$ cat config.mk
export PLATFORM = asap7
export DESIGN_NAME = sensor_seq_gen
export DESIGN_NICKNAME = d
export VERILOG_FILES = /design/src/rtl/sensor_seq_pkg.sv /design/src/rtl/sensor_seq_gen_phase_timer.sv /design/src/rtl/sensor_seq_gen.sv
export SDC_FILE = /design/constraint.sdc
export NUM_CORES = 1
export LEC_CHECK = 0
export BUFFER_PORTS_ARGS = -buffer_cell BUFx2_ASAP7_75t_R
export CAP_MARGIN = 20
export CORE_MARGIN = 1.5
export CORE_UTILIZATION = 64
export CORNER = BC
export CTS_BUF_LIST = BUFx4_ASAP7_75t_R BUFx8_ASAP7_75t_R
export DETAILED_ROUTE_END_ITERATION = 10
export PLACE_DENSITY = 0.9
export RECOVER_POWER = 25
export SETUP_SLACK_MARGIN = 15.0
export SYNTH_ARGS = -nofsm -noshare
export SYNTH_HDL_FRONTEND = slang
export SYNTH_SLANG_ARGS = --single-unit
$ cat constraint.sdc
# times in ps, capacitances in fF
create_clock -name clk -period 305 [get_ports clk]
set_input_delay 61 -clock clk [delete_from_list [all_inputs] [get_ports clk]]
set_output_delay 61 -clock clk [all_outputs]
set_load 2 [all_outputs]
$ cat src/rtl/sensor_seq_pkg.sv
// Shared encodings for the parking-lot sensor stimulus generator:
// FSM states, {a,b} line patterns per direction, and the hold-counter width.
package sensor_seq_pkg;

  localparam int CNT_W = 8;

  typedef enum logic [2:0] {
    IDLE = 3'd0,
    P1   = 3'd1,
    P2   = 3'd2,
    P3   = 3'd3,
    GAP  = 3'd4
  } state_t;

  // {a,b} patterns: a car entering breaks A first, a car leaving breaks B first.
  localparam logic [1:0] ENTER_P1 = 2'b10;
  localparam logic [1:0] ENTER_P2 = 2'b11;
  localparam logic [1:0] ENTER_P3 = 2'b01;
  localparam logic [1:0] EXIT_P1  = 2'b01;
  localparam logic [1:0] EXIT_P2  = 2'b11;
  localparam logic [1:0] EXIT_P3  = 2'b10;
  localparam logic [1:0] GAP_PAT  = 2'b00;

  function automatic logic [1:0] pattern(input state_t s, input logic entering);
    case (s)
      P1:      pattern = entering ? ENTER_P1 : EXIT_P1;
      P2:      pattern = entering ? ENTER_P2 : EXIT_P2;
      P3:      pattern = entering ? ENTER_P3 : EXIT_P3;
      default: pattern = GAP_PAT;
    endcase
  endfunction

endpackage

$ cat src/rtl/sensor_seq_gen_phase_timer.sv
// Loadable 8-bit down-counter timing each phase; expire is high while the count is 0.
module phase_timer
  import sensor_seq_pkg::*;
(
  input  logic             clk,
  input  logic             reset,
  input  logic             load,
  input  logic [CNT_W-1:0] load_val,
  output logic             expire
);

  logic [CNT_W-1:0] count;

  // NOTE: sequential state uses non-blocking assignments so every register
  // samples pre-edge values, independent of block ordering.
  always_ff @(posedge clk or negedge reset) begin
    if (!reset) begin
      count <= '0;
    end else if (load) begin
      count <= load_val;
    end else if (count != '0) begin
      count <= count - 1'b1;
    end
  end

  assign expire = (count == '0);

endmodule

$ cat src/rtl/sensor_seq_gen.sv
// Drives the a/b optical-barrier lines through an entering or exiting car pattern.
// Optional SENSOR_SEQ_GEN_ABORT_EN adds abort/aborted (car backing out mid-sequence).
module sensor_seq_gen
  import sensor_seq_pkg::*;
#(
  parameter int HOLD = 4
) (
  input  logic clk,
  input  logic reset,
  input  logic req_in,
  input  logic req_out,
  output logic ready,
  output logic done,
  output logic dir,
  output logic a,
  output logic b
`ifdef SENSOR_SEQ_GEN_ABORT_EN
  ,
  input  logic abort,
  output logic aborted
`endif
);

  localparam logic [CNT_W-1:0] HOLD_M1 = CNT_W'(HOLD - 1);

  state_t state;
  logic   expire;
  logic   start;
  logic   abort_hit;
  logic   load;

  assign start = (state == IDLE) && (req_in || req_out);

`ifdef SENSOR_SEQ_GEN_ABORT_EN
  logic was_aborted;
  assign abort_hit = abort && ((state == P1) || (state == P2));
`else
  assign abort_hit = 1'b0;
`endif

  // Every phase entry reloads the timer; leaving GAP for IDLE does not.
  assign load = start || abort_hit ||
                (expire && ((state == P1) || (state == P2) || (state == P3)));

  phase_timer u_timer (
    .clk      (clk),
    .reset    (reset),
    .load     (load),
    .load_val (HOLD_M1),
    .expire   (expire)
  );

  always_ff @(posedge clk or negedge reset) begin
    if (!reset) begin
      state  <= IDLE;
      a      <= 1'b0;
      b      <= 1'b0;
      ready  <= 1'b1;
      done   <= 1'b0;
      dir    <= 1'b0;
`ifdef SENSOR_SEQ_GEN_ABORT_EN
      was_aborted <= 1'b0;
      aborted     <= 1'b0;
`endif
    end else begin
      done <= 1'b0;
`ifdef SENSOR_SEQ_GEN_ABORT_EN
      aborted <= 1'b0;
`endif
      case (state)
        IDLE: begin
          if (start) begin
            state  <= P1;
            dir    <= req_in;
            ready  <= 1'b0;
            {a, b} <= pattern(P1, req_in);
`ifdef SENSOR_SEQ_GEN_ABORT_EN
            was_aborted <= 1'b0;
`endif
          end
        end
        P1: begin
`ifdef SENSOR_SEQ_GEN_ABORT_EN
          if (abort_hit) begin
            state       <= GAP;
            {a, b}      <= GAP_PAT;
            was_aborted <= 1'b1;
          end else if (expire) begin
            // A backed-out car re-shows P1 and then clears the barrier.
            state  <= was_aborted ? GAP : P2;
            {a, b} <= was_aborted ? GAP_PAT : pattern(P2, dir);
          end
`else
          if (expire) begin
            state  <= P2;
            {a, b} <= pattern(P2, dir);
          end
`endif
        end
        P2: begin
`ifdef SENSOR_SEQ_GEN_ABORT_EN
          if (abort_hit) begin
            state       <= P1;
            {a, b}      <= pattern(P1, dir);
            was_aborted <= 1'b1;
          end else
`endif
          if (expire) begin
            state  <= P3;
            {a, b} <= pattern(P3, dir);
          end
        end
        P3: begin
          if (expire) begin
            state  <= GAP;
            {a, b} <= GAP_PAT;
          end
        end
        GAP: begin
          if (expire) begin
            state <= IDLE;
            ready <= 1'b1;
            done  <= 1'b1;
`ifdef SENSOR_SEQ_GEN_ABORT_EN
            aborted <= was_aborted;
`endif
          end
        end
        default: begin
          state  <= IDLE;
          ready  <= 1'b1;
          {a, b} <= GAP_PAT;
        end
      endcase
    end
  end

endmodule

==> Word level (Yosys, flattened, before mapping) <==
Cells that the tools add are included.
{ "totals": {"regBits": 16, "out_inout_bits": 5} }
{ "classes": {"n_reduce_logical": 15, "eq_ne": 9, "add_sub_neg": 1, "bitwise": 2, "mux": 22} }
{ "ops": {"columns": ["operator", "count"], "rows": [
  ["$mux 8", 2],
  ["$mux 3", 5],
  ["$pmux 3 s5", 1],
  ["$ne 2x2->1 const B", 5],
  ["$pmux 1 s5", 2],
  ["$reduce_and 5->1", 2],
  ["$mux 1", 9],
  ["$logic_not 8->1", 1],
  ["$reduce_bool 8->1", 1],
  ["$sub 8x1->8 const B", 1],
  ["$eq 3x2->1 const B", 2],
  ["$logic_or 1x1->1", 4],
  ["$mux 2", 2],
  ["$eq 3x1->1 const B", 1],
  ["$eq 3x3->1 const B", 1],
  ["$logic_not 3->1", 1],
  ["$pmux 1 s3", 1],
  ["$reduce_and 3->1", 1],
  ["$reduce_or 3->1", 1],
  ["$logic_and 1x1->1", 2],
  ["$not 1->1", 2],
  ["$reduce_and 2->1", 1],
  ["$reduce_bool 2->1", 1]
]} }

==> Logic depth before layout (Yosys ltp) <==
Gate-level depths: netlist of the first run.
{ "depth": {"word_depth": 6, "mapped_depth": 6, "mapped_depth_nobuf": 4} }

==> Modules after synthesis <==
Synthesis of the first run repeated with hierarchy kept, for this count alone.
{ "hier_totals": {"cells_unflattened": 99, "hier_area_um2": 14.405} }
{ "by_module_without_submodules": {"columns": ["module", "area_each_um2", "instances", "seq_area_each_um2", "cells_per_inst"], "rows": [
  ["phase_timer", 7.275, 1, 3.033, 44],
  ["sensor_seq_gen", 7.130, 1, 3.033, 55]
]} }

==> Worst setup path before layout of the first run <==
OpenSTA, ideal clock, no wires.
{ "synth_path": {"path_kind": "flip-flop to flip-flop", "startpoint": "register u_timer.count[5]", "endpoint": "register u_timer.count[6]", "path_buffers": 1, "slack_ps": 126.8, "t_arrival_ps": 163.5, "setup_ps": 14.6, "period_less_slack_ps": 178.2, "stages_incl_launch_ff": 6, "path_cell_list": "DFFASRHQNx1 -> AND4x1 -> AO221x2 -> NAND3x1 -> BUFx6f -> OA21x2"} }
{ "synth_via": {"elab_chain_len": 4, "word_cells_on_any_way": 8, "classes_between": "add/sub (1); mux (2); reduce/logical (5)"} }
{ "synth_rtl": {"columns": ["element", "line_no", "rtl"], "rows": [
  ["from (decl)", "sensor_seq_gen_phase_timer.sv:12", "logic [CNT_W-1:0] count;"],
  ["from (signal assigned)", "sensor_seq_gen_phase_timer.sv:20", "count <= load_val;"],
  ["from (signal assigned)", "sensor_seq_gen_phase_timer.sv:22", "count <= count - 1'b1;"],
  ["parallel branches: the longest is 4 deep, another holds $sub 8x1->8", null, null]
]} }
Several ways; the timed one is not identified. The select of a mux whose other input is x is not followed.
A chain may end at the register's enable or synchronous reset.

==> Worst setup path after layout of the first run <==
{ "layout_path": {"startpoint": "register u_timer.count[5]", "endpoint": "register u_timer.count[7]"} }
Same word-level chain as after synthesis.

==> flow_summary.ini, run 1 <==
[clock_tree]
post-cts-setup-buffers = 0
htreeDepth = 1
post_cts_resized = 0
clk_pin_slew_ps = 14
root_buffer = BUFx4
cts_tree = done
cts_buffer_depth = 2
cts_sinks = 16
clk_latency_ps = 38
cts_made_buffers = 3
holdBufCountCts = 0

[timing]
slew_violations = 0
post-route-period-util = 0.673
finalSetupTns_ps = 0
min_period_ps = 205
fin_skew_ps = 1.72
finalSetupViolations = 0
tightest_slew_ps = 83.0
rsz0062_at_grt = no
hold_ws_ps = 27.2
fin_ws_ps = 99.8
timing.fmax_mhz = 4870
slew_headroom = 0.741
hold_viol = 0

[die]
die_h_um = 7.40
die_w_um = 7.40
ioPinCount = 9
fp.dieArea_um2 = 54.8
fp-row-count = 15
core_region_area_um2 = 17.7
start_util = 0.700

[cells_and_area]
drive_above_1_share = 0.269
nets = 113
instances_no_fill = 138
antenna_cells = 0
syn_to_final_growth_pct = 18.6
final_cell_mix = DFFASRHQNx1 (16), TIEHIx1 (16), INVx1 (12), AO21x1 (8), BUFx2 (8)

[worst_setup_path]
endpoint_kind = flop
cp-start-kind = flop
required_ps = 331
worst-setup-path-type = reg2reg
worstRegToRegCells = 4
r2r_start = u_timer.count[5]
cp_max_fo = 11
setup.worst_path.start = u_timer.count[5]
r2r_end = u_timer.count[7]
rrSetupSlack_ps = 100
crit_arrival_ps = 231

[synth]
syn_area_um2 = 12.4
synthDistinctLibCells = 22
syn_inst = 83
yosys_warnings = 1
synth_seq_cells = 16
synth-async-reset-ratio = 1.00
syn_avg_cell_area_um2 = 0.149
synthFlopType = DFFASRHQNx1
seq_area_frac_synth = 0.489

[power]
ir_worst_vdd_mv = 8.20
p_total_uw = 374
powerDensity_nw_per_um2 = 25400
leakage_uw = 0.00668

[placement]
placedCellCount = 134
hpwl_um = 146
io_buffers = 8
gp_congestion = 0.475
pre_cts_ws_ps = 104

[drt]
vias = 835
route.detailed.wl_per_inst_um = 1.46
avgViaCountPerCell = 6.05
drc = 0
drt_wl_total_um = 202
first_iter_violations = 28
wl_m2_um = 67
detail_route.first_pass.iterations = 3
wl_m4_um = 24
ant_nets = 0
wl_m3_um = 103

[grt]
grt_pass1_wl_um = 349
grt_max_degree = 17
grt_overflow = 0
grt_use_total = 0.0528
grt_pass1_vias = 794

[run]
maxCapViolCount = 0

[run_status]
status = finished, final reports clean

[hold_path]
hp-class = in2async
==> stage by stage <==
step                      utilization  instance area, um^2
after global routing            0.830                 14.7
after global placement          0.803                 14.2
final                           0.830                 14.7
after detailed placement        0.803                 14.2
after floorplan                     -                 13.1
after CTS                       0.830                 14.7
==> final cells by class <==
type                    count  area (um^2)
clock buffers               4        0.481
tie cells                  16        0.700
repair buffers              8        0.583
multi-input cells          52         5.48
well taps                  30        0.875
fillers                    85         3.00
inverters                  12        0.525
flip-flops and latches     16         6.07
==> power breakdown <==
group | switching (uW) | internal [uW]
clock network | 25.2 | 38.2
logic | 95.2 | 88.2
registers | 29.9 | 97.2
total | 150 | 224
==> Yosys cell counts, types with 2 or more instances <==
cell type	count	share of area
AOI21x1	4	0.038
OAI21x1	2	0.019
AND3x1	7	0.049
AO21x1	8	0.056
DFFASRHQNx1	16	0.49
AND4x1	2	0.016
INVx1	12	0.042
XNOR2x2	2	0.026
NOR2x1	3	0.021
AND2x2	4	0.028
BUFx6f	2	0.024
NAND2x1	4	0.028
AND2x4	2	0.024
OA21x2	5	0.041
AND4x2	2	0.019
OAI22x1	2	0.024
==> worst max path at each step <==
stage                                   to  cells past startpoint
final                     u_timer.count[7]                      4
after global routing      u_timer.count[7]                      4
after CTS                 u_timer.count[7]                      4
after detailed placement  u_timer.count[7]                      4
after global placement    u_timer.count[7]                      4
after floorplan           u_timer.count[6]                      5
==> sequential cells by signal (all words and copies together), names as in the netlist <==
| name | cells |
|---|---|
| a | 1 |
| b | 1 |
| dir | 1 |
| done | 1 |
| ready | 1 |
| state | 3 |
| u_timer.count | 8 |
==> cells by family after synthesis <==
family / after synthesis / synth area share
buffers and inverters: 14 / 0.0658
AOI/OAI and AO/OA: 24 / 0.209
other: 1 / 0.00353
xor gates and xnor gates: 2 / 0.0259
DFF: 16 / 0.489
and+or+nand+nor: 26 / 0.207
==> critical path, cell delays in order (launching register included) <==
cell and delay [ps]:
DFFASRHQNx1 58, AND4x1 30, AO221x2 33, NAND3x1 43, AND3x1 26
==> routing by layer <==
| layer | up-vias | part of all wire | GRT usage |
|---|---|---|---|
| M1 | 316 | - | - |
| M2 | 455 | 0.33 | 0.112 |
| M3 | 55 | 0.51 | 0.102 |
| M4 | 9 | 0.12 | 0.0207 |
| M5 | 0 | 0.040 | 0.0251 |
| M6 | 0 | 0 | 0 |
| M7 | - | 0 | 0 |
No activity file was read; power rests on OpenSTA's default activity.
==> run 2: changes to the inputs <==
CORE_UTILIZATION = 60   (was 64)
PLACE_DENSITY = 0.85   (was 0.9)
clock period = 200 ps   (was 305 ps; I/O delays follow)
==> run 2 against run 1 <==
Effect of this change: utilization shrank 4.1 points; clock power increased by 11%; critical path depth is 1 higher; critical endpoint is now u_timer.count[6]; critical path type unchanged; sequential share of layout area decreased by 1.6 points; setup slack got worse by 81 ps; sequential power rose by 43%; combinational power up 74%; clock-buffer cell count shrank 1; cell count is 6.5% higher; fmax is 13% higher.
==> flow_summary.ini, run 2 (synthesized netlist as in run 1, its figures left out) <==
[run_status]
status = finished, final reports clean

[power]
p_clk_frac = 0.123
leakage_uw = 0.00746
internal-power_uw = 339
powerDensity_nw_per_um2 = 37300
pwr-share-seq = 0.318
switchingPower_uw = 232
ir_worst_vdd_mv = 14.1
switching_share = 0.406
p_comb_frac = 0.558

[drt]
wl_m3_um = 100
first_iter_violations = 41
drc = 0
drt_wl_total_um = 206
avgViaCountPerCell = 5.82
ant_nets = 0
wl_m2_um = 66
wl_m4_um = 29
vias = 856
detail_route.first_pass.iterations = 2
route.detailed.wl_per_inst_um = 1.40

[placement]
hpwl_um = 166
pre_cts_ws_ps = 23.0
io_buffers = 8
place_area_um2 = 15.0
gp_congestion = 0.498
placedCellCount = 144

[clock_tree]
clk_latency_ps = 37
clk_pin_slew_ps = 14
cts_sinks = 16
cts_tree = done
holdBufCountCts = 0
cts_buffer_depth = 2
htreeDepth = 1
post_cts_resized = 0
root_buffer = BUFx4
post-cts-setup-buffers = 0
cts_made_buffers = 3

[die]
start_util = 0.641
fp.dieArea_um2 = 57.0
die_h_um = 7.55
core_region_area_um2 = 19.4
fp-row-count = 16
die_w_um = 7.55
ioPinCount = 9

[timing]
slew_violations = 0
hold_viol = 0
finalSetupViolations = 0
post-route-period-util = 0.906
finalSetupTns_ps = 0
min_period_ps = 181
slew_headroom = 0.845
fin_skew_ps = 1.64
timing.fmax_mhz = 5520
fin_ws_ps = 18.8
rsz0062_at_grt = no
tightest_slew_ps = 49.7

[cells_and_area]
final_cell_mix = DFFASRHQNx1 (16), TIEHIx1 (16), INVx1 (12)
instances_no_fill = 147
multi_input_area_um2 = 5.48
syn_to_final_growth_pct = 23.3
antenna_cells = 0
fill_cells = 86
largest_register_ffs = 8
finalInstanceArea_um2 = 15.3
nets = 121
largestRegisters = u_timer.count: 8 flops, state: 3 flops
regArea_um2 = 6.07
drive_above_1_share = 0.313
regMostFlops = u_timer.count

[run]
maxCapViolCount = 0

[worst_setup_path]
crit_arrival_ps = 205
cp_max_fo = 7
path_cells = AND4x2 -> BUFx3 -> AND2x2 -> AND4x1 -> OA21x2
required_ps = 224
slowest_delay_ps = 52
endpoint_kind = flop
worst-setup-path-type = reg2reg
crit_slowest_cell = DFFASRHQNx1
cp-start-kind = flop

[grt]
grt_overflow = 0
grt_max_degree = 17
grt_pass1_wl_um = 363
grt_use_total = 0.0486
grt_pass1_vias = 809

[hold_path]
hp-class = in2async
==> run 2: changes by cell type in the layout (fill, tap and decap cells not counted) <==
cell / delta
BUFx8: -1
BUFx3: +8
==> run 2: worst paths after layout <==
check                                 start          endpoint  slack [ps]  cells after the start
max                        u_timer.count[1]  u_timer.count[6]          19                      5
min reg2reg                               b                 b          39                      1
max in group asynchronous             reset             ready         168                      1
min                                   reset              done           7                      1
max reg2reg                u_timer.count[1]  u_timer.count[6]          19                      5
min in group clk                     req_in                 a          21                      3
==> run 2: power by group through the flow <==
stage | clock (uW) | combinational [uW] | sequential [uW]
after floorplan | 0 | 264 | 191
after global placement | 0 | 314 | 183
after detailed placement | 0 | 317 | 184
after CTS | 71.3 | 318 | 182
after global routing | 77.2 | 332 | 183
final | 70.5 | 319 | 182
==> run 2: critical path, delay by kind of cell (launching register included) <==
family | cells | cell delay, ps
AO/OA/AOI/OAI | 1 | 16
buffers and inverters | 1 | 20
flip-flops | 1 | 52
AND/OR/NAND/NOR | 3 | 79
==> run 2: per-layer routing <==
layer / up-vias / share of wire / global-route usage
M1: 331 / - / -
M2: 450 / 0.32 / 0.108
M3: 65 / 0.49 / 0.0935
M4: 10 / 0.14 / 0.0172
M5: 0 / 0.049 / 0.0190
M6: 0 / 0 / 0
M7: - / 0 / 0
==> run 2: layout make-up <==
type                       instances  area share
tap                               32      0.0610
inverter                          12      0.0343
clock buffer                       3      0.0200
timing repair buffer              16      0.0839
sequential                        16       0.397
multi-input combinational         52       0.358
tie                               16      0.0458
==> run 2: per-stage QoR <==
stage | hold slack, ps | util | power [uW]
after floorplan | 14.2 | - | 455
after global placement | 38.7 | 0.774 | 497
after detailed placement | 38.9 | 0.774 | 501
after CTS | 7.80 | 0.790 | 571
after global routing | 7.03 | 0.790 | 592
final | 7.40 | 0.790 | 571
